Note: the PDK is modified. The flow below ran on ASAP7 with modified .lib files, in which the cells' delays, pin capacitances and power were randomly rescaled. The results are therefore not those of the original ASAP7. The other PDK files (.lef, .gds, wire RC) are unchanged.

[config.mk]
export PLATFORM = asap7
export DESIGN_NAME = spi_master_ctrl
export DESIGN_NICKNAME = d
export VERILOG_FILES = /design/src/rtl/globals_pkg.sv /design/src/rtl/spi_ctrl_pkg.sv /design/src/rtl/spi_sclk_gen.sv /design/src/rtl/spi_master_ctrl.sv
export SDC_FILE = /design/constraint.sdc
export NUM_CORES = 1
export LEC_CHECK = 0
export ABC_CLOCK_PERIOD_IN_PS = 470
export BC_NLDM_LIB_FILES = /design/modified/asap7sc7p5t_AO_RVT_FF_nldm_211120.lib /design/modified/asap7sc7p5t_INVBUF_RVT_FF_nldm_220122.lib /design/modified/asap7sc7p5t_OA_RVT_FF_nldm_211120.lib /design/modified/asap7sc7p5t_SIMPLE_RVT_FF_nldm_211120.lib /design/modified/asap7sc7p5t_SEQ_RVT_FF_nldm_220123.lib
export BUFFER_PORTS_ARGS = -buffer_cell BUFx3_ASAP7_75t_R
export CAP_MARGIN = 20
export CORE_ASPECT_RATIO = 2
export CORE_MARGIN = 3
export CORE_UTILIZATION = 40
export CORNER = BC
export CTS_CLUSTER_SIZE = 14
export DETAILED_ROUTE_END_ITERATION = 10
export PLACE_DENSITY_LB_ADDON = 0.3
export SYNTH_ARGS = -nofsm -noshare
export SYNTH_HDL_FRONTEND = slang
export SYNTH_SLANG_ARGS = --single-unit
export TNS_END_PERCENT = 1
[constraint.sdc]
# times in ps, capacitances in fF
create_clock -name pclk -period 470 [get_ports pclk]
set_input_delay 70.5 -clock pclk [delete_from_list [all_inputs] [get_ports pclk]]
set_output_delay 70.5 -clock pclk [all_outputs]
set_load 10 [all_outputs]
[src/rtl/globals_pkg.sv]
// Project-wide sizing shared by the SPI controller and the slave models.
package globals_pkg;
    // Five slaves gives a 3-bit index, so indices 5..7 exercise the out-of-range path.
    localparam int NO_OF_SLAVES = 5;
endpackage

[src/rtl/spi_ctrl_pkg.sv]
// Types and widths for the SPI master controller: FSM state encoding and slave index width.
package spi_ctrl_pkg;
    import globals_pkg::NO_OF_SLAVES;

    localparam int SLV_W = (NO_OF_SLAVES > 1) ? $clog2(NO_OF_SLAVES) : 1;

    typedef enum logic [2:0] {
        IDLE,
        CS_SETUP,
        XFER,
        CS_HOLD,
        DONE
    } spi_ctrl_state_e;
endpackage

[src/rtl/spi_sclk_gen.sv]
// SCLK generator: BAUD_DIV half-period divider plus edge counter, emitting edge strobes
// that coincide with the pclk edge on which sclk toggles.
module spi_sclk_gen #(
    parameter int DATA_WIDTH = 8,
    parameter int BAUD_DIV   = 2
) (
    input  logic pclk,
    input  logic areset,
    input  logic en_i,
    input  logic set_i,
    input  logic cpol_i,
    output logic sclk_o,
    output logic lead_edge_o,
    output logic trail_edge_o,
    output logic last_edge_o,
    output logic done_o
);
    localparam int DW = $clog2(BAUD_DIV + 1);
    localparam int EW = $clog2(2 * DATA_WIDTH + 1);
    localparam logic [DW-1:0] DIV_MAX  = DW'(BAUD_DIV);
    localparam logic [EW-1:0] EDGE_MAX = EW'(2 * DATA_WIDTH);

    logic [DW-1:0] div_q, div_d;
    logic [EW-1:0] edge_q, edge_d;
    logic          sclk_q, sclk_d;
    logic          tick;

    // Counters are held at their load values outside XFER, so entering XFER reloads them.
    always_comb begin
        tick   = en_i && (div_q == DIV_MAX) && (edge_q != EDGE_MAX);
        div_d  = div_q;
        edge_d = edge_q;
        sclk_d = sclk_q;
        if (!en_i) begin
            div_d  = DW'(1);
            edge_d = '0;
        end else if (tick) begin
            div_d  = DW'(1);
            edge_d = edge_q + EW'(1);
            sclk_d = ~sclk_q;
        end else if (edge_q != EDGE_MAX) begin
            div_d  = div_q + DW'(1);
        end
        if (set_i) begin
            sclk_d = cpol_i;
        end
    end

    always_ff @(posedge pclk or negedge areset) begin
        if (!areset) begin
            div_q  <= DW'(1);
            edge_q <= '0;
            sclk_q <= 1'b0;
        end else begin
            div_q  <= div_d;
            edge_q <= edge_d;
            sclk_q <= sclk_d;
        end
    end

    assign sclk_o       = sclk_q;
    assign lead_edge_o  = tick && !edge_q[0];
    assign trail_edge_o = tick && edge_q[0];
    assign last_edge_o  = tick && (edge_q == EDGE_MAX - EW'(1));
    assign done_o       = en_i && (edge_q == EDGE_MAX);
endmodule

[src/rtl/spi_master_ctrl.sv]
// SPI master controller: accepts one-character requests, drives SCLK/MOSI/CS_n and returns MISO data.
// Optional CS setup/hold delay states are enabled by defining SPI_CS_DELAY_EN.
module spi_master_ctrl
    import globals_pkg::*;
    import spi_ctrl_pkg::*;
#(
    parameter int DATA_WIDTH = 8,
    parameter int BAUD_DIV   = 2,
    parameter int CS_DLY     = 2
) (
    input  logic                    pclk,
    input  logic                    areset,
    input  logic                    req_valid,
    output logic                    req_ready,
    input  logic [SLV_W-1:0]        req_slave,
    input  logic [DATA_WIDTH-1:0]   req_data,
    input  logic                    req_cpol,
    input  logic                    req_cpha,
    output logic                    rsp_valid,
    output logic [DATA_WIDTH-1:0]   rsp_data,
    output logic                    rsp_err,
    output logic                    busy,
    output logic                    sclk,
    output logic                    mosi,
    input  logic                    miso,
    output logic [NO_OF_SLAVES-1:0] cs_n
);
    localparam int DW = DATA_WIDTH;

    if (DATA_WIDTH < 2 || DATA_WIDTH > 32 || BAUD_DIV < 1 || CS_DLY < 1) begin : g_bad_params
        $error("spi_master_ctrl: illegal parameter value");
    end

    spi_ctrl_state_e         state_q;
    logic                    ready_q, busy_q, rsp_valid_q, rsp_err_q, mosi_q, cpha_q;
    logic [DW-1:0]           rsp_data_q, tx_q, rx_q;
    logic [NO_OF_SLAVES-1:0] cs_n_q, cs_dec;
`ifdef SPI_CS_DELAY_EN
    localparam int CW = $clog2(CS_DLY + 1);
    logic [CW-1:0]           dly_q;
`endif

    logic accept, slave_oob, shift_edge, sample_edge;
    logic lead_edge, trail_edge, last_edge, xfer_done;

    always_comb begin
        accept    = ready_q && req_valid;
        slave_oob = int'(req_slave) >= NO_OF_SLAVES;
        cs_dec    = '1;
        for (int i = 0; i < NO_OF_SLAVES; i++) begin
            if (int'(req_slave) == i) cs_dec[i] = 1'b0;
        end
        // cpha=0 presents the MSB at CS assert, so its final trailing edge has nothing left to shift.
        shift_edge  = cpha_q ? lead_edge : (trail_edge && !last_edge);
        sample_edge = cpha_q ? trail_edge : lead_edge;
    end

    spi_sclk_gen #(
        .DATA_WIDTH (DATA_WIDTH),
        .BAUD_DIV   (BAUD_DIV)
    ) u_sclk_gen (
        .pclk         (pclk),
        .areset       (areset),
        .en_i         (state_q == XFER),
        .set_i        (accept && !slave_oob),
        .cpol_i       (req_cpol),
        .sclk_o       (sclk),
        .lead_edge_o  (lead_edge),
        .trail_edge_o (trail_edge),
        .last_edge_o  (last_edge),
        .done_o       (xfer_done)
    );

    always_ff @(posedge pclk or negedge areset) begin
        if (!areset) begin
            state_q     <= IDLE;
            ready_q     <= 1'b1;
            busy_q      <= 1'b0;
            rsp_valid_q <= 1'b0;
            rsp_err_q   <= 1'b0;
            rsp_data_q  <= '0;
            cs_n_q      <= '1;
            mosi_q      <= 1'b0;
            cpha_q      <= 1'b0;
            tx_q        <= '0;
            rx_q        <= '0;
`ifdef SPI_CS_DELAY_EN
            dly_q       <= '0;
`endif
        end else begin
            rsp_valid_q <= 1'b0;
            if (shift_edge) begin
                mosi_q <= tx_q[DW-1];
                tx_q   <= {tx_q[DW-2:0], 1'b0};
            end
            if (sample_edge) begin
                rx_q <= {rx_q[DW-2:0], miso};
            end
            case (state_q)
                IDLE: begin
                    if (accept) begin
                        ready_q <= 1'b0;
                        busy_q  <= 1'b1;
                        if (slave_oob) begin
                            state_q     <= DONE;
                            rsp_valid_q <= 1'b1;
                            rsp_err_q   <= 1'b1;
                            rsp_data_q  <= '0;
                        end else begin
                            cs_n_q <= cs_dec;
                            cpha_q <= req_cpha;
                            tx_q   <= req_cpha ? req_data : {req_data[DW-2:0], 1'b0};
                            mosi_q <= req_cpha ? 1'b0 : req_data[DW-1];
                            rx_q   <= '0;
`ifdef SPI_CS_DELAY_EN
                            state_q <= CS_SETUP;
                            dly_q   <= CW'(1);
`else
                            state_q <= XFER;
`endif
                        end
                    end
                end
                CS_SETUP: begin
`ifdef SPI_CS_DELAY_EN
                    if (dly_q == CW'(CS_DLY)) state_q <= XFER;
                    else dly_q <= dly_q + CW'(1);
`else
                    state_q <= XFER;
`endif
                end
                XFER: begin
                    if (xfer_done) begin
`ifdef SPI_CS_DELAY_EN
                        state_q <= CS_HOLD;
                        dly_q   <= CW'(1);
`else
                        state_q     <= DONE;
                        cs_n_q      <= '1;
                        rsp_valid_q <= 1'b1;
                        rsp_err_q   <= 1'b0;
                        rsp_data_q  <= rx_q;
`endif
                    end
                end
                CS_HOLD: begin
`ifdef SPI_CS_DELAY_EN
                    if (dly_q == CW'(CS_DLY)) begin
                        state_q     <= DONE;
                        cs_n_q      <= '1;
                        rsp_valid_q <= 1'b1;
                        rsp_err_q   <= 1'b0;
                        rsp_data_q  <= rx_q;
                    end else begin
                        dly_q <= dly_q + CW'(1);
                    end
`else
                    state_q <= IDLE;
`endif
                end
                DONE: begin
                    state_q <= IDLE;
                    ready_q <= 1'b1;
                    busy_q  <= 1'b0;
                end
                default: state_q <= IDLE;
            endcase
        end
    end

    assign req_ready = ready_q;
    assign busy      = busy_q;
    assign rsp_valid = rsp_valid_q;
    assign rsp_err   = rsp_err_q;
    assign rsp_data  = rsp_data_q;
    assign cs_n      = cs_n_q;
    assign mosi      = mosi_q;
endmodule
[asap7_excerpts/config.mk]
# From asap7/config.mk (excerpt)
# The design's config.mk overrides what is set with ?=.
export DONT_USE_CELLS          = *x1p*_ASAP7* *xp*_ASAP7*
export DONT_USE_CELLS          += SDF* ICG*
export MIN_ROUTING_LAYER       ?= M2
export MIN_CLK_ROUTING_LAYER   ?= M4
export MAX_ROUTING_LAYER       ?= M7
[asap7_excerpts/tech.lef]
# From asap7/lef/asap7_tech_1x_201209.lef (excerpt)
LAYER M1
  TYPE ROUTING ;
  DIRECTION VERTICAL ;
  PITCH 0.036 ;
  WIDTH 0.018 ;
END M1
LAYER M2
  TYPE ROUTING ;
  DIRECTION HORIZONTAL ;
  WIDTH 0.018 ;
  PITCH 0.045 0.036 ;
END M2
LAYER M3
  TYPE ROUTING ;
  DIRECTION VERTICAL ;
  PITCH 0.036 ;
  WIDTH 0.018 ;
END M3
LAYER M4
  TYPE ROUTING ;
  DIRECTION HORIZONTAL ;
  PITCH 0.048 ;
  WIDTH 0.024 ;
END M4
LAYER M5
  TYPE ROUTING ;
  DIRECTION VERTICAL ;
  PITCH 0.048 ;
  WIDTH 0.024 ;
END M5
LAYER M6
  TYPE ROUTING ;
  DIRECTION HORIZONTAL ;
  PITCH 0.064 ;
  WIDTH 0.032 ;
END M6
LAYER M7
  TYPE ROUTING ;
  DIRECTION VERTICAL ;
  PITCH 0.064 ;
  WIDTH 0.032 ;
  TYPE ROUTING ;
  DIRECTION VERTICAL ;
END M7
# From asap7/lef/asap7sc7p5t_28_R_1x_220121a.lef (excerpt)
SITE asap7sc7p5t
  CLASS CORE ;
  SIZE 0.054 BY 0.270 ;
END asap7sc7p5t
[asap7_excerpts/setRC.tcl]
# From asap7/setRC.tcl (excerpt)
# kohm/um and fF/um, for estimates until the routed wires are extracted.
set_layer_rc -layer M2 -resistance 4.62311E-02 -capacitance 1.84542E-01
set_layer_rc -layer M3 -resistance 3.63251E-02 -capacitance 1.53955E-01
set_layer_rc -layer M4 -resistance 2.03083E-02 -capacitance 1.89434E-01
set_layer_rc -layer M5 -resistance 1.93005E-02 -capacitance 1.71593E-01
set_layer_rc -layer M6 -resistance 1.18619E-02 -capacitance 1.76146E-01
set_layer_rc -layer M7 -resistance 1.25311E-02 -capacitance 1.47030E-01
set_wire_rc -signal -resistance 3.23151E-02 -capacitance 1.73323E-01
set_wire_rc -clock -resistance 5.13971E-02 -capacitance 1.44549E-01
[asap7_excerpts/modified/cells.lib]
/* modified .lib (not the original values) */
/* An excerpt, not the whole library; the values are the modified ones that the flow read. It holds,
   for a selection of cell families, the type with the most instances after synthesis of run 1. Some
   cells of the worst setup path after synthesis of run 1 are included. Delay tables are given for
   some arcs of that path, cut to the rows and columns near its slews and loads. Of an arc's
   conditions, only those that set its delay on the path are kept. Further tables are examples, with
   their first few index points only. Units and nominal conditions, the same in each file, are given
   once. Other cells, attributes and tables are omitted. */
/* /design/modified/asap7sc7p5t_AO_RVT_FF_nldm_211120.lib (modified) */
library (asap7sc7p5t_AO_RVT_FF_nldm_211120) {
  delay_model : table_lookup;
  capacitive_load_unit (1,ff);
  leakage_power_unit : "1pW";
  time_unit : "1ps";
  voltage_unit : "1V";
  nom_voltage : 0.77;
  lu_table_template (delay_template_7x7_x1) {
    variable_1 : input_net_transition;
    variable_2 : total_output_net_capacitance;
  }
  cell (AO21x1_ASAP7_75t_R) {
    area : 0.08748;
    leakage_power () {
      value : 31.1657;
    }
    pin (Y) {
      direction : output;
      function : "(A1 * A2) + (B)";
      max_capacitance : 46.08;
      timing () {
        related_pin : "A1";
        timing_sense : positive_unate;
        timing_type : combinational;
        cell_rise (delay_template_7x7_x1) {
          index_1 ("5, 10, 20");
          index_2 ("0.72, 1.44");
          values ( \
            "15.2588, 18.0737", \
            "16.3453, 19.1648", \
            "18.1442, 21.0153" \
          );
        }
      }
    }
    pin (A1) {
      direction : input;
      capacitance : 0.477406;
      rise_capacitance : 0.477406;
      fall_capacitance : 0.47093;
    }
    pin (A2) {
      direction : input;
      capacitance : 0.488313;
      rise_capacitance : 0.488313;
      fall_capacitance : 0.488181;
    }
    pin (B) {
      direction : input;
      capacitance : 0.488537;
      rise_capacitance : 0.48265;
      fall_capacitance : 0.488537;
    }
  }
}
/* /design/modified/asap7sc7p5t_INVBUF_RVT_FF_nldm_220122.lib (modified) */
library (asap7sc7p5t_INVBUF_RVT_FF_nldm_211120) {
  lu_table_template (delay_template_7x7_x1) {
    variable_1 : input_net_transition;
    variable_2 : total_output_net_capacitance;
  }
  power_lut_template (power_template_7x7_x1) {
    variable_1 : input_transition_time;
    variable_2 : total_output_net_capacitance;
  }
  cell (BUFx12f_ASAP7_75t_R) {
    area : 0.26244;
    pin (Y) {
      direction : output;
      function : "A";
      max_capacitance : 368.64;
      timing () {
        related_pin : "A";
        timing_sense : positive_unate;
        timing_type : combinational;
        cell_fall (delay_template_7x7_x1) {
          index_1 ("10, 20");
          index_2 ("5.76, 11.52, 23.04");
          values ( \
            "17.5956, 19.8158, 23.5454", \
            "21.4182, 23.6555, 27.4072" \
          );
        }
      }
    }
    pin (A) {
      direction : input;
      capacitance : 2.36759;
      rise_capacitance : 2.36759;
      fall_capacitance : 2.36319;
    }
  }
  cell (BUFx2_ASAP7_75t_R) {
    area : 0.0729;
    leakage_power () {
      value : 49.5778;
    }
    pin (Y) {
      direction : output;
      function : "A";
      max_capacitance : 92.16;
    }
    pin (A) {
      direction : input;
      capacitance : 0.525108;
      rise_capacitance : 0.525108;
      fall_capacitance : 0.524802;
    }
  }
  cell (BUFx6f_ASAP7_75t_R) {
    area : 0.1458;
    pin (Y) {
      direction : output;
      function : "A";
      max_capacitance : 184.32;
      timing () {
        related_pin : "A";
        timing_sense : positive_unate;
        timing_type : combinational;
        cell_fall (delay_template_7x7_x1) {
          index_1 ("5, 10, 20");
          index_2 ("2.88, 5.76, 11.52");
          values ( \
            "14.8109, 16.8821, 20.3628", \
            "16.9737, 19.0298, 22.5362", \
            "20.8796, 22.9676, 26.4097" \
          );
        }
      }
    }
    pin (A) {
      direction : input;
      capacitance : 1.21318;
      rise_capacitance : 1.21318;
      fall_capacitance : 1.20995;
    }
  }
  cell (INVx1_ASAP7_75t_R) {
    area : 0.04374;
    leakage_power () {
      value : 24.136;
    }
    pin (Y) {
      direction : output;
      function : "!A";
      max_capacitance : 46.08;
      timing () {
        related_pin : "A";
        timing_sense : negative_unate;
        timing_type : combinational;
        cell_rise (delay_template_7x7_x1) {
          index_1 ("5, 10, 20");
          index_2 ("0.72, 1.44, 2.88");
          values ( \
            "5.09658, 7.03448, 10.8292", \
            "6.54694, 8.68469, 12.4623", \
            "8.59948, 11.4391, 15.9136" \
          );
        }
      }
      internal_power () {
        related_pin : "A";
        rise_power (power_template_7x7_x1) {
          index_1 ("5, 10, 20");
          index_2 ("0.72, 1.44, 2.88");
          values ( \
            "0.221682, 0.228312, 0.233752", \
            "0.213442, 0.217432, 0.22147", \
            "0.21632, 0.217879, 0.21918" \
          );
        }
      }
    }
    pin (A) {
      direction : input;
      capacitance : 0.786273;
      rise_capacitance : 0.78623;
      fall_capacitance : 0.786273;
    }
  }
}
/* /design/modified/asap7sc7p5t_OA_RVT_FF_nldm_211120.lib (modified) */
library (asap7sc7p5t_OA_RVT_FF_nldm_211120) {
  lu_table_template (delay_template_7x7_x1) {
    variable_1 : input_net_transition;
    variable_2 : total_output_net_capacitance;
  }
  cell (OA211x2_ASAP7_75t_R) {
    area : 0.11664;
    pin (Y) {
      direction : output;
      function : "(A1 * B * C) + (A2 * B * C)";
      max_capacitance : 92.16;
      timing () {
        related_pin : "B";
        timing_sense : positive_unate;
        timing_type : combinational;
        when : "(A1 * !A2 * C)";
        cell_rise (delay_template_7x7_x1) {
          index_1 ("10, 20");
          index_2 ("1.44, 2.88");
          values ( \
            "35.2879, 40.1142", \
            "38.8749, 43.702" \
          );
        }
      }
    }
    pin (A1) {
      direction : input;
      capacitance : 0.454579;
      rise_capacitance : 0.450777;
      fall_capacitance : 0.454579;
    }
    pin (A2) {
      direction : input;
      capacitance : 0.479152;
      rise_capacitance : 0.478856;
      fall_capacitance : 0.479152;
    }
    pin (B) {
      direction : input;
      capacitance : 0.367094;
      rise_capacitance : 0.367094;
      fall_capacitance : 0.361444;
    }
    pin (C) {
      direction : input;
      capacitance : 0.375699;
      rise_capacitance : 0.375699;
      fall_capacitance : 0.368879;
    }
  }
  cell (OAI21x1_ASAP7_75t_R) {
    area : 0.11664;
    leakage_power () {
      value : 44.8716;
    }
    pin (Y) {
      direction : output;
      function : "(!A1 * !A2) + (!B)";
      max_capacitance : 46.08;
    }
    pin (A1) {
      direction : input;
      capacitance : 1.04094;
      rise_capacitance : 1.04094;
      fall_capacitance : 1.02893;
    }
    pin (A2) {
      direction : input;
      capacitance : 0.906293;
      rise_capacitance : 0.905192;
      fall_capacitance : 0.906293;
    }
    pin (B) {
      direction : input;
      capacitance : 1.15827;
      rise_capacitance : 1.15775;
      fall_capacitance : 1.15827;
    }
  }
}
/* /design/modified/asap7sc7p5t_SIMPLE_RVT_FF_nldm_211120.lib (modified) */
library (asap7sc7p5t_SIMPLE_RVT_FF_nldm_250407) {
  lu_table_template (delay_template_7x7) {
    variable_1 : input_net_transition;
    variable_2 : total_output_net_capacitance;
  }
  power_lut_template (power_template_7x7) {
    variable_1 : input_transition_time;
    variable_2 : total_output_net_capacitance;
  }
  cell (AND2x2_ASAP7_75t_R) {
    area : 0.08748;
    cell_leakage_power : 43.867;
    leakage_power () {
      value : 43.867;
    }
    pin (Y) {
      direction : output;
      function : "(A * B)";
      max_capacitance : 92.16;
      internal_power () {
        related_pin : "B";
        rise_power (power_template_7x7) {
          index_1 ("5, 10");
          index_2 ("1.44, 2.88");
          values ( \
            "0.912409, 0.942878", \
            "0.898612, 0.925245" \
          );
        }
      }
    }
    pin (A) {
      direction : input;
      capacitance : 0.588148;
      rise_capacitance : 0.588148;
      fall_capacitance : 0.576405;
    }
    pin (B) {
      direction : input;
      capacitance : 0.600091;
      rise_capacitance : 0.599185;
      fall_capacitance : 0.600091;
    }
  }
  cell (AND3x1_ASAP7_75t_R) {
    area : 0.08748;
    pin (Y) {
      direction : output;
      function : "(A * B * C)";
      max_capacitance : 46.08;
      timing () {
        related_pin : "C";
        timing_sense : positive_unate;
        timing_type : combinational;
        cell_fall (delay_template_7x7) {
          index_1 ("40, 80, 160");
          index_2 ("0.72, 1.44, 2.88");
          values ( \
            "31.0141, 34.1995, 39.8246", \
            "39.5686, 42.952, 48.7055", \
            "51.4287, 55.1747, 61.2506" \
          );
        }
      }
    }
    pin (A) {
      direction : input;
      capacitance : 0.679455;
      rise_capacitance : 0.678519;
      fall_capacitance : 0.679455;
    }
    pin (B) {
      direction : input;
      capacitance : 0.636945;
      rise_capacitance : 0.636945;
      fall_capacitance : 0.625327;
    }
    pin (C) {
      direction : input;
      capacitance : 0.671234;
      rise_capacitance : 0.671234;
      fall_capacitance : 0.658817;
    }
  }
  cell (NAND2x1_ASAP7_75t_R) {
    area : 0.08748;
    cell_leakage_power : 51.8462;
    leakage_power () {
      value : 51.8462;
    }
    pin (Y) {
      direction : output;
      function : "(!A) + (!B)";
      max_capacitance : 46.08;
      timing () {
        related_pin : "B";
        timing_sense : negative_unate;
        timing_type : combinational;
        cell_rise (delay_template_7x7) {
          index_1 ("5, 10");
          index_2 ("0.72, 1.44");
          values ( \
            "7.9739, 10.6395", \
            "9.98895, 12.693" \
          );
        }
      }
    }
    pin (A) {
      direction : input;
      capacitance : 0.820025;
      rise_capacitance : 0.820025;
      fall_capacitance : 0.794436;
    }
    pin (B) {
      direction : input;
      capacitance : 0.821218;
      rise_capacitance : 0.819994;
      fall_capacitance : 0.821218;
    }
  }
  cell (NOR2x1_ASAP7_75t_R) {
    area : 0.08748;
    cell_leakage_power : 27.065;
    leakage_power () {
      value : 27.065;
    }
    pin (Y) {
      direction : output;
      function : "(!A * !B)";
      max_capacitance : 46.08;
      timing () {
        related_pin : "A";
        timing_sense : negative_unate;
        timing_type : combinational;
        cell_rise (delay_template_7x7) {
          index_1 ("5, 10, 20");
          index_2 ("0.72, 1.44");
          values ( \
            "9.40427, 12.0226", \
            "11.0935, 13.7954", \
            "13.2697, 16.4911" \
          );
        }
      }
    }
    pin (A) {
      direction : input;
      capacitance : 1.25286;
      rise_capacitance : 1.21066;
      fall_capacitance : 1.25286;
    }
    pin (B) {
      direction : input;
      capacitance : 1.26982;
      rise_capacitance : 1.26982;
      fall_capacitance : 1.26756;
    }
  }
  cell (OR3x1_ASAP7_75t_R) {
    area : 0.08748;
    cell_leakage_power : 45.1402;
    leakage_power () {
      value : 45.1402;
    }
    pin (Y) {
      direction : output;
      function : "(A) + (B) + (C)";
      max_capacitance : 46.08;
    }
    pin (A) {
      direction : input;
      capacitance : 0.490271;
      rise_capacitance : 0.490271;
      fall_capacitance : 0.48935;
    }
    pin (B) {
      direction : input;
      capacitance : 0.45989;
      rise_capacitance : 0.451095;
      fall_capacitance : 0.45989;
    }
    pin (C) {
      direction : input;
      capacitance : 0.484701;
      rise_capacitance : 0.474872;
      fall_capacitance : 0.484701;
    }
  }
  cell (OR4x1_ASAP7_75t_R) {
    area : 0.10206;
    pin (Y) {
      direction : output;
      function : "(A) + (B) + (C) + (D)";
      max_capacitance : 46.08;
      timing () {
        related_pin : "A";
        timing_sense : positive_unate;
        timing_type : combinational;
        cell_fall (delay_template_7x7) {
          index_1 ("10, 20, 40");
          index_2 ("0.72, 1.44, 2.88");
          values ( \
            "30.9388, 34.8539, 41.2442", \
            "34.6172, 38.5133, 44.897", \
            "41.2504, 45.2839, 51.7824" \
          );
        }
      }
    }
    pin (A) {
      direction : input;
      capacitance : 0.492698;
      rise_capacitance : 0.492698;
      fall_capacitance : 0.491535;
    }
    pin (B) {
      direction : input;
      capacitance : 0.460234;
      rise_capacitance : 0.451608;
      fall_capacitance : 0.460234;
    }
    pin (C) {
      direction : input;
      capacitance : 0.459251;
      rise_capacitance : 0.44975;
      fall_capacitance : 0.459251;
    }
    pin (D) {
      direction : input;
      capacitance : 0.472832;
      rise_capacitance : 0.462503;
      fall_capacitance : 0.472832;
    }
  }
  cell (TIEHIx1_ASAP7_75t_R) {
    area : 0.04374;
    cell_leakage_power : 0.328641;
    leakage_power () {
      value : 0.328641;
    }
    pin (H) {
      direction : output;
      function : "1";
    }
  }
  cell (XNOR2x2_ASAP7_75t_R) {
    area : 0.16038;
    cell_leakage_power : 55.5714;
    leakage_power () {
      value : 55.5714;
    }
    pin (Y) {
      direction : output;
      function : "(A * B) + (!A * !B)";
      max_capacitance : 92.16;
      timing () {
        related_pin : "A";
        timing_sense : non_unate;
        timing_type : combinational;
        cell_rise (delay_template_7x7) {
          index_1 ("5, 10");
          index_2 ("1.44, 2.88");
          values ( \
            "38.3603, 42.555", \
            "40.4978, 44.7025" \
          );
        }
      }
    }
    pin (A) {
      direction : input;
      capacitance : 1.07142;
      rise_capacitance : 1.06507;
      fall_capacitance : 1.07142;
    }
    pin (B) {
      direction : input;
      capacitance : 1.0042;
      rise_capacitance : 1.0042;
      fall_capacitance : 0.909035;
    }
  }
}
/* /design/modified/asap7sc7p5t_SEQ_RVT_FF_nldm_220123.lib (modified) */
library (asap7sc7p5t_SEQ_RVT_FF_nldm_220123) {
  lu_table_template (delay_template_7x7) {
    variable_1 : input_net_transition;
    variable_2 : total_output_net_capacitance;
  }
  power_lut_template (passive_power_template_7x1) {
    variable_1 : input_transition_time;
  }
  cell (DFFASRHQNx1_ASAP7_75t_R) {
    area : 0.37908;
    leakage_power () {
      value : 120.123;
    }
    pin (QN) {
      direction : output;
      function : "IQN";
      max_capacitance : 46.08;
      timing () {
        related_pin : "CLK";
        timing_sense : non_unate;
        timing_type : rising_edge;
        cell_fall (delay_template_7x7) {
          index_1 ("5, 10, 20");
          index_2 ("1.44, 2.88, 5.76, 11.52");
          values ( \
            "61.4699, 71.07, 85.7126, 109.327", \
            "63.8064, 73.4076, 88.0458, 111.659", \
            "68.0563, 77.6706, 92.3096, 115.919" \
          );
        }
      }
    }
    pin (CLK) {
      direction : input;
      capacitance : 0.513215;
      rise_capacitance : 0.513215;
      fall_capacitance : 0.513017;
      internal_power () {
        when : "(!D * !RESETN * !SETN * !QN)";
        rise_power (passive_power_template_7x1) {
          index_1 ("5, 10");
          values ( \
            "0.377985, 0.372516" \
          );
        }
      }
    }
    pin (D) {
      direction : input;
      capacitance : 0.635898;
      rise_capacitance : 0.635898;
      fall_capacitance : 0.632921;
    }
    pin (RESETN) {
      direction : input;
      capacitance : 0.818967;
      rise_capacitance : 0.818967;
      fall_capacitance : 0.816309;
    }
    pin (SETN) {
      direction : input;
      capacitance : 1.18775;
      rise_capacitance : 1.18535;
      fall_capacitance : 1.18775;
    }
    ff (IQN,IQNN) {
      clear : "!SETN";
      clocked_on : "CLK";
      next_state : "!D";
      preset : "!RESETN";
    }
  }
}
Results with the modified .lib:
* The excerpt's cells in the synthesized netlist of run 1
** Cells by type
- DFFASRHQNx1 :: count 45, total area 17.059 µm²
- INVx1 :: count 43, total area 1.881 µm²
- AND2x2 :: count 18, total area 1.575 µm²
- AO21x1 :: count 14, total area 1.225 µm²
- NAND2x1 :: count 14, total area 1.225 µm²
- OAI21x1 :: count 12, total area 1.400 µm²
- BUFx2 :: count 12, total area 0.875 µm²
- OA211x2 :: count 9, total area 1.050 µm²
- AND3x1 :: count 9, total area 0.787 µm²
- NOR2x1 :: count 9, total area 0.787 µm²
- OR3x1 :: count 9, total area 0.787 µm²
- BUFx6f :: count 5, total area 0.729 µm²
- XNOR2x2 :: count 3, total area 0.481 µm²
- OR4x1 :: count 3, total area 0.306 µm²
- BUFx12f :: count 1, total area 0.262 µm²
- TIEHIx1 :: count 1, total area 0.044 µm²
- other types (17) :: count 48, total area 5.715 µm²
- all cells :: count 255, total area 36.188 µm²

* Worst setup path after synthesis of run 1, arc by arc
No wires, ideal clock.
** Launch
- Kind :: reg2reg
- Launch clock arrival :: 0.0 ps
** Arcs
- DFFASRHQNx1 :: arc CLK->QN, edges rise->fall, slew at the input 0.0 ps, fanout 6, load 3.62 fF, arc delay 72.5 ps
- AND3x1 :: arc C->Y, edges fall->fall, slew at the input 46.1 ps, fanout 2, load 1.73 fF, arc delay 36.7 ps
- AND3x4 :: arc C->Y, edges fall->fall, slew at the input 18.1 ps, fanout 6, load 4.35 fF, arc delay 40.1 ps
- OR4x1 :: arc A->Y, edges fall->fall, slew at the input 16.5 ps, fanout 1, load 1.21 fF, arc delay 36.0 ps
- BUFx6f :: arc A->Y, edges fall->fall, slew at the input 17.3 ps, fanout 7, load 7.29 fF, arc delay 22.8 ps
- BUFx12f :: arc A->Y, edges fall->fall, slew at the input 12.5 ps, fanout 10, load 5.48 fF, arc delay 18.4 ps
- NAND2x1 :: arc B->Y, edges fall->rise, slew at the input 8.2 ps, fanout 1, load 0.37 fF, arc delay 7.9 ps
- OA211x2 :: arc B->Y, edges rise->rise, slew at the input 17.6 ps, fanout 1, load 1.21 fF, arc delay 37.3 ps
- BUFx6f :: arc A->Y, edges rise->rise, slew at the input 16.2 ps, fanout 1, load 0.64 fF, arc delay 16.5 ps
** At the end point
- Data arrival time :: 288.2 ps
- Required time :: 447.9 ps
- Setup slack :: 159.7 ps

Results with the modified .lib:
==> results.md, run 1 <==
Run status:
- The flow ran to the end, and the final reports show no timing, DRC or antenna violations.

Min path:
- The worst hold path belongs to the class input port to asynchronous set/reset pin.

Yosys:
- The netlist uses 33 different library cells.
- The cell accounting for the most synthesized area is DFFASRHQNx1.
- Of the synthesized area, sequential elements account for 47.14%.
- By area the synthesized netlist is led by DFFASRHQNx1 (47%), INVx1 (5.2%), AND2x2 (4.4%), OAI21x1 (3.9%), AO21x1 (3.4%).
- A synthesized cell averages 0.1419 µm².
- The most common cell in the synthesized netlist is DFFASRHQNx1.
- The share of Yosys cell area claimed by the top area cell type is 47.14%.
- Counting flops and latches in the post-synthesis netlist gives 45.
- For this run, the leading register cell type out of synthesis is DFFASRHQNx1.
- For this run, the number of Yosys warnings is 1.
- Of all flip-flops after synthesis, the portion carrying an async set or reset was 100.0%.
- The total standard cell area after synthesis is 36.19 µm².
- Counting every instance in the synthesized netlist gives 255.
- Sorting the synthesized cells by how often they occur yields DFFASRHQNx1 (45), INVx1 (43), AND2x2 (18), AO21x1 (14), NAND2x1 (14).

Power and ir drop:
- The switching share of power is 30.51%.
- VDD sags by at most 4591 µV.
- The net switching power is 0.1992 mW.
- The sequential fraction of design power is 37.0%.
- Combinational logic is responsible for 39.5% of the overall power.
- The leakage power total is 11.47 nW.
- The total power of the final layout is 0.6530 mW.
- The share of power burned in the clock network is 23.5%.
- The internal portion of the total power is 0.4538 mW.
- Power spread over the standard cell area amounts to 15,300 nW/µm².

Final layout:
- 0 antenna diodes ended up in the layout.
- The number of nets in the finished design is 334.
- After the flow finishes, the layout carries non-filler instances totaling 414.
- The area added between synthesis and finish is 17.97%.
- Cells with a size suffix above 1 make up 29.56% of the layout.

Timing:
- The maximum clock frequency is 2950 MHz.
- For the pin with the worst max-slew slack, the measured transition is 140.7 ps.
- Setup violations remaining at the end of the flow were counted as 0.
- The ratio of final minimum period to clock period is 72.12%.
- The final hold violation count was 0.
- The post-route clock skew is 3.514 ps.
- The worst slew slack as a fraction of its limit is 56.04%.
- Setup repair after global routing left no endpoint under its margin.
- The routed design could run at a clock period as short as 339.0 ps.
- For the final routed database, the setup TNS stands at 0 ps.
- The max-slew violation total from the final report is 0.
- Setup slack on the critical path of the routed design comes to 131.0 ps.
- The worst hold slack is 17.84 ps.

Floorplan:
- Pin placement for this block handled 36 I/O pins.
- The effective utilization at floorplan is 41.70%.
- The floorplan row count is 48.
- The chip height is 19.45 µm.
- The core region is 86.78 µm².
- The floorplan step defined a die boundary enclosing 247.5 µm².
- In this run the horizontal extent of the chip is 12.73 µm.

Global route:
- The via count of the first global-routing pass came to 2,190.
- Entering global routing, the biggest net connects 46 pins.
- After global routing the overflow that remains totals 0.
- The first-pass GRT wire length is 1092 µm.
- In the global route stage, overall resource usage came out at 3.375%.

Setup path:
- The slowest stage of the critical path belongs to the cell DFFASRHQNx1.
- The peak per-stage delay on the critical path is 101 ps.
- The endpoint class of the critical path is a flip-flop.
- The data arrival time of the critical path is 377 ps.
- The start-to-end type of the worst setup path is flip-flop to flip-flop.
- The worst path required time is 508 ps.
- The dominant cell type by count on the critical path is OR4x1.
- The kind of launch point of the worst setup path is a flip-flop.
- Walking the worst path, the cells encountered are OR4x1 > OR4x1 > NAND2x1 > OA211x2.
- In this run the worst path has a maximum fanout of 16.

Clocking:
- The CTS H-tree depth is 2.
- After clock tree synthesis, the clock-pin slew on the worst setup and hold paths is 26 ps.
- The clock tree from TritonCTS is done.
- The post-cts hold buffer count is 0.
- The clock latency on the worst-skew pair is 56 ps.
- The maximum buffer depth of the clock tree is 2.
- TritonCTS created 5 clock buffers.
- The clock drives 45 sinks.
- The buffer cell driving the clock tree root is BUFx4.
- Once the clock tree was built, the resizer swapped 0 gates to a different size.
- The number of post-CTS setup repair buffers is 0.

Flow run:
- The number of violations of the max-capacitance limit is 0.

Routing:
- After detailed routing, the number of remaining DRC violations is 0.
- The first TritonRoute pass finished after 3 iterations.
- For this block, the routed nets add up to 669 µm of wire.
- The final route contains 2,316 vias.
- The number of DRC violations after detailed-routing iteration 0 is 49.
- Dividing the detail-routed via count by the number of cells gives 5.594.
- Dividing the detail-routed wire length by the instance count gives 1.616 µm.
- The detail route stage leaves a number of antenna-violating nets equal to 0.

Place:
- Counting tap cells, the placed design contains a total of 406 instances.
- The half-perimeter wire length after placement is 535.8 µm.
- The quantity of I/O buffers inserted on ports is 35.
- The final weighted congestion of routability-driven global placement is 0.5213.
- Before CTS, the worst setup slack after placement is 135.9 ps.
worst max-delay path, delay by kind of cell (launching register included):
family          cells  cell delay [ps]
simple gates        3              179
flops               1              101
compound gates      1               38
worst paths after layout:
check | startpoint | endpoint | slack, ps | depth (start not counted)
max | state_q[1] | rx_q[3] | 131 | 4
max in group asynchronous | areset | req_ready | 370 | 1
min | areset | rx_q[3] | 18 | 1
max reg2reg | state_q[1] | rx_q[3] | 131 | 4
min reg2reg | cs_n[3] | cs_n[3] | 58 | 1
min in group pclk | req_data[0] | tx_q[0] | 26 | 2
final cells by class:
cell class,count,area [µm²]
clock buffer,6,0.9477
clock inverter,2,0.1604
fill,473,44.09
inverter,44,1.939
multi-input combinational,140,14.67
sequential,45,17.06
tap,96,2.799
tie,45,1.968
timing repair buffer,36,3.149
power by group through the flow:
| stage | combinational [mW] | clock (mW) | sequential (mW) |
|---|---|---|---|
| floorplan | 0.277 | 0 | 0.238 |
| global placement | 0.258 | 0 | 0.246 |
| detailed placement | 0.260 | 0 | 0.247 |
| CTS | 0.260 | 0.156 | 0.242 |
| global route | 0.268 | 0.159 | 0.245 |
| finish | 0.258 | 0.154 | 0.242 |
through the flow:
stage	cell area [µm²]	util, %
final	42.69	49.19
after floorplan	38.11	-
after CTS	42.69	49.19
after detailed placement	41.58	47.92
after global placement	41.58	47.92
after global routing	42.69	49.19
layout by cell type, fill, tap and decap left out:
| cell type | netlist | layout |
|---|---|---|
| OR3x1 | 9 | 9 |
| XNOR2x2 | 3 | 3 |
| BUFx24 | 0 | 1 |
| OR3x4 | 1 | 1 |
| AND5x2 | 1 | 1 |
| NAND2x2 | 1 | 1 |
| OR5x1 | 3 | 3 |
| INVx4 | 0 | 1 |
| OA21x2 | 10 | 10 |
| AND4x2 | 2 | 2 |
| AND4x1 | 3 | 3 |
| AND3x1 | 9 | 9 |
| INVx2 | 1 | 1 |
| AO221x1 | 8 | 8 |
| AO32x1 | 1 | 1 |
| NAND2x1 | 14 | 14 |
| INVx1 | 43 | 43 |
| AND3x4 | 1 | 1 |
| OA211x2 | 9 | 9 |
| OR4x2 | 1 | 1 |
| BUFx3 | 7 | 36 |
| NOR2x1 | 9 | 9 |
| DFFASRHQNx1 | 45 | 45 |
| AND2x2 | 18 | 18 |
| INVx3 | 0 | 1 |
| AO21x1 | 14 | 14 |
| AOI21x1 | 5 | 5 |
| OAI21x1 | 12 | 12 |
| BUFx4 | 0 | 5 |
| OR2x4 | 1 | 1 |
| TIEHIx1 | 1 | 45 |
| OA22x2 | 1 | 1 |
| AND5x1 | 1 | 1 |
| OR4x1 | 3 | 3 |
cells by family (layout without fill, tap and decap cells):
group | count (synthesis) | in the layout | share of synthesized area (%)
AOI/OAI and AO/OA | 60 | 60 | 18.53
xor gates and xnor gates | 3 | 3 | 1.330
buffers and inverters | 69 | 88 | 12.21
DFF | 45 | 45 | 47.14
other | 1 | 45 | 0.1209
and+or+nand+nor | 77 | 77 | 20.67
metal layers:
metal,global-route usage [%],vias to the layer above,routed length [µm]
M1,-,914,-
M6,0,0,0
M2,6.330,1297,234
M4,1.899,14,71
M5,1.138,0,19
M3,7.040,91,344
M7,0,-,0
registers in the layout (all words and copies together) (netlist names):
| signal | cells |
|---|---|
| rsp_err | 1 |
| rsp_data | 8 |
| req_ready | 1 |
| tx_q | 8 |
| busy | 1 |
| rsp_valid | 1 |
| u_sclk_gen.div_q | 2 |
| state_q | 2 |
| mosi | 1 |
| u_sclk_gen.edge_q | 5 |
| rx_q | 8 |
| cpha_q | 1 |
| cs_n | 5 |
| u_sclk_gen.sclk_o | 1 |
(Power assumes the default switching activity.)
==> inputs of run 2 (changes only) <==
--- a/config.mk
+++ b/config.mk
@@ -5,7 +5,7 @@
 export SDC_FILE = /design/constraint.sdc
 export NUM_CORES = 1
 export LEC_CHECK = 0
-export ABC_CLOCK_PERIOD_IN_PS = 470
+export ABC_CLOCK_PERIOD_IN_PS = 318
 export BC_NLDM_LIB_FILES = /design/modified/asap7sc7p5t_AO_RVT_FF_nldm_211120.lib /design/modified/asap7sc7p5t_INVBUF_RVT_FF_nldm_220122.lib /design/modified/asap7sc7p5t_OA_RVT_FF_nldm_211120.lib /design/modified/asap7sc7p5t_SIMPLE_RVT_FF_nldm_211120.lib /design/modified/asap7sc7p5t_SEQ_RVT_FF_nldm_220123.lib
 export BUFFER_PORTS_ARGS = -buffer_cell BUFx3_ASAP7_75t_R
 export CAP_MARGIN = 20
==> constraint.sdc (replaced) <==
# times in ps, capacitances in fF
create_clock -name pclk -period 318 [get_ports pclk]
set_input_delay 47.7 -clock pclk [delete_from_list [all_inputs] [get_ports pclk]]
set_output_delay 47.7 -clock pclk [all_outputs]
set_load 10 [all_outputs]
Results with the modified .lib:
==> results.md, run 2 (same netlist as run 1, synthesis figures left out) <==
Run status:
- The flow ran to the end, and the final reports show no timing, DRC or antenna violations.

Setup path:
- The critical path ends at rx_q[6].
- The critical path in this run is classified as flip-flop to flip-flop.
- Data arrives at the worst endpoint at 329 ps.
- The number of buffers and inverters on the critical path is 1.
- The reg-to-reg critical path endpoint is rx_q[6].
- The top fanout value on the critical path is 16.
- The peak per-stage delay on the critical path is 79 ps.
- The worst reg-to-reg path cell count is 6.
- Across all register-to-register paths, the minimum setup slack is 25 ps.
- The critical path goes through AND3x1 > AND3x4 > OR4x1 > BUFx3 > NAND2x1 > OA211x2.
- In this run the worst setup path begins at u_sclk_gen.edge_q[3].
- The endpoint class of the critical path is a flip-flop.
- The worst path required time is 354 ps.
- The worst setup path is launched from a flip-flop.
- The total stage count of the critical path is 6.
- The kind of cell adding the most delay to the critical path is simple AND/OR/NAND/NOR gates.
- The startpoint identified for the worst register-to-register timing path is u_sclk_gen.edge_q[3].
- The slowest stage of the critical path is the DFFASRHQNx1 cell.

Timing:
- The sum of negative setup slack is 0 ps.
- The max-slew violation total from the final report is 0.
- The final setup slack of the worst path is 25.05 ps.
- Headroom to the max-slew limit came out at 53.73%.
- Static timing analysis puts the maximum clock frequency at 3414 MHz.
- Setup repair after global routing left no endpoint under its margin.
- The worst hold slack is 4.361 ps.
- The clock period could shrink to 292.9 ps.
- On the final layout, the worst clock skew is 3.157 ps.
- For the pin with the worst max-slew slack, the measured transition is 148.1 ps.
- Dividing the final minimum period by the clock period gives 92.12%.
- The number of endpoints failing setup at the final stage is 0.
- The final hold violation count is 0.

Final layout:
- The number of nets in the finished design is 340.
- Cells with a size suffix above 1 make up 30.65% of the layout.
- The top cell types in the final layout, fill and taps aside, are DFFASRHQNx1 (45), TIEHIx1 (45), INVx1 (43).
- The area added between synthesis and finish is 18.09%.
- For this run, the number of standard cells in the final layout without fillers is 419.
- The final antenna diode count is 0.

Floorplan:
- The chip height is 19.45 µm.
- The floorplan step set the die width to 12.73 µm.
- The die covers 247.5 µm².
- The effective utilization at floorplan is 41.70%.
- The floorplan step defined a core boundary enclosing 86.78 µm².
- The top-level I/O count is 36.
- The floorplan row count is 48.

Power and ir drop:
- In this run the power density over the cells is 20,830 nW/µm².
- The clock network is responsible for 15.9% of the overall power.
- Registers are responsible for 39.7% of the overall power.
- Net switching is 32.51% of the power.
- The net switching power is 0.2895 mW.
- The worst-case vdd ir drop is 4777 µV.
- Summed over all cells, the static leakage comes to 11.57 nW.
- The share of power burned in combinational logic is 44.4%.
- The internal power component is 0.6009 mW.

Clocking:
- The clock buffer count from CTS is 5.
- The number of post-CTS setup repair buffers is 0.
- No sink is reached through more buffers than the 2 on the longest clock path.
- The CTS H-tree depth is 2.
- Counting every sink on the clock net gives 45.
- Gates resized during post-CTS repair numbered 0.
- The later pin in the worst-skew pair is clocked with a latency of 55 ps.
- The post-cts hold buffer count is 1.
- TritonCTS built the clock tree.
- The buffer cell driving the clock tree root is BUFx4.
- After clock tree synthesis, the clock-pin slew on the worst setup and hold paths is 23 ps.

Routing:
- The sum of M4 wire segment lengths after detailed routing is 65 µm.
- In the routed design, unresolved DRC markers number 0.
- The number of detailed-routing iterations run before antenna repair is 4.
- The routed layout has 2,288 vias.
- The wire length on M2 is 243 µm.
- Once detail routing completed, the nets flagged for antenna violations numbered 0.
- The detail-routed net length per standard cell is 1.632 µm.
- The number of DRC violations after detailed-routing iteration 0 is 42.
- The aggregate routed wire length is 684 µm.
- The M3 wirelength from detailed routing is 357 µm.
- Dividing the detail-routed via count by the number of cells gives 5.461.

Global route:
- For this run the aggregate overflow at the end of global routing stands at 0.
- The maximum number of pins on one net before global-route repair is 46.
- Global routing consumed, over all layers together, 3.429% of the routing resources.
- The first global-routing pass estimated 1110 µm of wire.
- The via count of the first global-routing pass is 2,290.

Place:
- After detailed placement, the design holds a cell count of 411.
- The congestion estimate from routability-driven global placement came to 0.5119.
- The half-perimeter wire length after placement is 550.9 µm.
- The worst slack at placement is 30.31 ps.
- During placement, the flow inserted port buffers numbering 35.

Min path:
- The path class of the tightest hold or removal check is input port to flip-flop.

Flow run:
- Max-cap violations in this run came to 0.
==> run 2: layout make-up <==
class	instances	area, µm²
clock inverter	2	0.1312
tie	45	1.968
multi-input combinational	140	14.67
inverter	44	1.939
clock buffer	5	0.5103
timing repair buffer	42	3.660
fill	506	44.05
sequential	45	17.06
tap	96	2.799
==> run 2: power groups by stage <==
stage	clock, mW	sequential [mW]	combinational, mW
final	0.142	0.353	0.395
after global routing	0.149	0.358	0.410
after CTS	0.144	0.354	0.399
after detailed placement	0	0.361	0.397
after global placement	0	0.360	0.395
after floorplan	0	0.352	0.410
==> run 2: worst min path at each step <==
stage	end	slack, ps	startpoint	cells after the start
finish	tx_q[0]	4	req_data[0]	2
detailed placement	cs_n[0]	59	cs_n[0]	1
CTS	tx_q[0]	3	req_data[0]	2
floorplan	cs_n[0]	8	areset	0
global route	tx_q[0]	1	req_data[0]	2
global placement	cs_n[0]	58	cs_n[0]	1
==> run 2: routing by layer <==
layer  global-route usage, %  part of all wire (%)
M5                     1.186                   2.6
M7                         0                     0
M2                     6.317                    36
M6                         0                     0
M3                     7.394                    52
M4                     1.708                   9.5
==> run 2: per-stage QoR <==
step                      cell area (µm²)  total power, mW  util [%]
after floorplan                     38.11           0.7612         -
after global placement              42.02           0.7551     48.42
after detailed placement            42.02           0.7584     48.42
after CTS                           42.73           0.8964     49.24
after global routing                42.73           0.9171     49.24
final                               42.73           0.8903     49.24
==> inputs of run 3 (changes only) <==
--- a/config.mk
+++ b/config.mk
@@ -5,7 +5,7 @@
 export SDC_FILE = /design/constraint.sdc
 export NUM_CORES = 1
 export LEC_CHECK = 0
-export ABC_CLOCK_PERIOD_IN_PS = 318
+export ABC_CLOCK_PERIOD_IN_PS = 300
 export BC_NLDM_LIB_FILES = /design/modified/asap7sc7p5t_AO_RVT_FF_nldm_211120.lib /design/modified/asap7sc7p5t_INVBUF_RVT_FF_nldm_220122.lib /design/modified/asap7sc7p5t_OA_RVT_FF_nldm_211120.lib /design/modified/asap7sc7p5t_SIMPLE_RVT_FF_nldm_211120.lib /design/modified/asap7sc7p5t_SEQ_RVT_FF_nldm_220123.lib
 export BUFFER_PORTS_ARGS = -buffer_cell BUFx3_ASAP7_75t_R
 export CAP_MARGIN = 20
==> constraint.sdc (replaced) <==
# times in ps, capacitances in fF
create_clock -name pclk -period 300 [get_ports pclk]
set_input_delay 45 -clock pclk [delete_from_list [all_inputs] [get_ports pclk]]
set_output_delay 45 -clock pclk [all_outputs]
set_load 10 [all_outputs]
Results with the modified .lib:
==> results.md, run 3 (same netlist as run 1, synthesis figures left out) <==
Final layout:
- In the layout the commonest cells are DFFASRHQNx1 (45), TIEHIx1 (45), INVx1 (43), BUFx3 (43), AND2x2 (18).
- The finished layout holds 423 standard cells, fillers aside.
- The area of all placed cells without fillers is 43.04 µm².
- After the last flow step, the layout net total stands at 343.
- The post-layout utilization of the core is 49.60%.
- The area added between synthesis and finish is 18.94%.
- The number of antenna diodes in the final layout is 0.
- Of the cells placed in the final design, the portion with a size suffix greater than 1 is 31.50%.

Timing:
- Clock skew on the completed layout was measured at 3.007 ps.
- The final hold violation count came to 0.
- Setup repair after global routing left no endpoint under its margin.
- After layout, the worst setup slack is 13.34 ps.
- The max-slew violation total from the final report is 0.
- The sum of negative setup slack is 0 ps.
- The transition time at the pin with the least slew margin is 149.1 ps.
- The maximum clock frequency is 3488 MHz.
- The time the final worst path needs with I/O delays and setup is 286.7 ps.
- Final hold analysis gives a worst-case slack of 7.445 ps.
- After layout, the worst path uses 95.55% of the clock period.
- Setup violations remaining at the end of the flow were counted as 0.
- The worst slew slack as a fraction of its limit is 53.39%.

Global route:
- Entering global routing, the biggest net connects 46 pins.
- The total overflow left after global routing is 0.
- The first-pass GRT wire length is 1126 µm.
- The via count of the first global-routing pass was 2,299.
- Global routing used 3.495% of the available tracks.

Floorplan:
- The total area inside the core boundary comes to 86.78 µm².
- The die span in x is 12.73 µm.
- The overall die area is 247.5 µm².
- The initial utilization of the core area, before any placement, comes to 41.70%.
- Measured along the y axis, the die boundary spans 19.45 µm.
- The top-level I/O count is 36.
- The floorplan row count is 48.

Clocking:
- The maximum buffer depth of the clock tree is 2.
- Clock-pin slew was measured on the worst setup and hold paths at 25 ps.
- The tree is rooted in a BUFx4.
- The count of clock tree sinks is 45.
- The clock tree synthesis step divided the H-tree into 2 levels.
- The clock buffer count from CTS is 5.
- The number of instances resized during post-cts repair is 0.
- The clock latency on the worst-skew pair is 55 ps.
- TritonCTS built the clock tree.

Routing:
- The via total after detailed routing is 2,309.
- After detailed routing, the number of remaining DRC violations is 0.
- The final antenna-violating net count is 0.
- The detail-routed via count per cell is 5.459.
- The aggregate routed wire length is 687 µm.
- The pre-antenna-repair detailed-routing pass consisted of 2 iterations.
- The number of DRC violations after detailed-routing iteration 0 is 59.
- Dividing the detail-routed wire length by the instance count gives 1.624 µm.

Setup path:
- The kind of launch point of the worst setup path is a flip-flop.
- The launch instance of the worst register-to-register path is u_sclk_gen.edge_q[0].
- The beginning of the critical path is u_sclk_gen.edge_q[0].
- STA classifies the critical path endpoint as a flip-flop.
- The worst setup path is of the flip-flop to flip-flop kind.
- For the worst setup path, the data arrival time is 324 ps.
- In this run the worst path has a maximum fanout of 16.
- STA puts the critical path data required time at 337 ps.

Min path:
- The classification of the worst-slack hold path is input port to asynchronous set/reset pin.

Place:
- The HPWL after detailed placement is 550.2 µm.
- The final weighted congestion of routability-driven global placement is 0.5141.
- In this run the tool buffered the top-level ports with 35 buffer cells.
- The worst slack at placement is 17.81 ps.
- The count of placed standard cells including taps is 413.
- In this run the cell area measured after placement is 42.19 µm².

Power and ir drop:
- The design draws 0.9509 mW.
- For this design the static power due to leakage is 11.78 nW.
- The worst-case IR drop observed on VDD is 5048 µV.
- The ratio of total power to cell area is 22,090 nW/µm².

Run status:
- The run finished with clean final reports.

Flow run:
- The number of violations of the max-capacitance limit is 0.
[run 3: cell types whose count changed in the layout (fill, tap and decap cells not counted)]
cell   change
INVx2      +1
BUFx2      +2
BUFx3      +2
INVx3      -1
[run 3: per-layer routing]
metal / track usage [%] / vias up / wire length, µm
M1: - / 932 / -
M2: 6.711 / 1277 / 256
M3: 7.323 / 81 / 351
M4: 1.883 / 19 / 63
M5: 1.043 / 0 / 17
M6: 0 / 0 / 0
M7: 0 / - / 0
[run 3: power by group]
part           internal [mW]  switching, mW
logic                  0.233          0.183
clock network         0.0844         0.0744
registers              0.324         0.0508
[run 3: final cells by class]
cell class / instances / area (µm²)
fillers: 467 / 43.74
flip-flops and latches: 45 / 17.06
multi-input cells: 140 / 14.67
repair buffers: 45 / 3.907
well taps: 96 / 2.799
tie cells: 45 / 1.968
inverters: 44 / 1.939
clock buffers: 6 / 0.5832
clock inverters: 2 / 0.1166
[run 3: worst paths after layout]
kind | cells past startpoint | to | slack [ps]
max | 5 | rx_q[3] | 13
min | 2 | rsp_data[3] | 7
max reg2reg | 5 | rx_q[3] | 13
min reg2reg | 1 | cs_n[3] | 59
max in group asynchronous | 2 | cs_n[2] | 207
min in group pclk | 2 | cpha_q | 8
[run 3: what timing repair did]
item	in CTS	in global routing
hold buffers	2	0
setup endpoints to repair	0	0
setup buffers	0	0
endpoints found under the hold margin	20	0
[run 3: critical path, cell delays in order (launching register included)]
cell and delay [ps]:
DFFASRHQNx1 94, AND3x4 57, OR4x1 34, BUFx3 30
NAND2x1 14, OA211x2 36
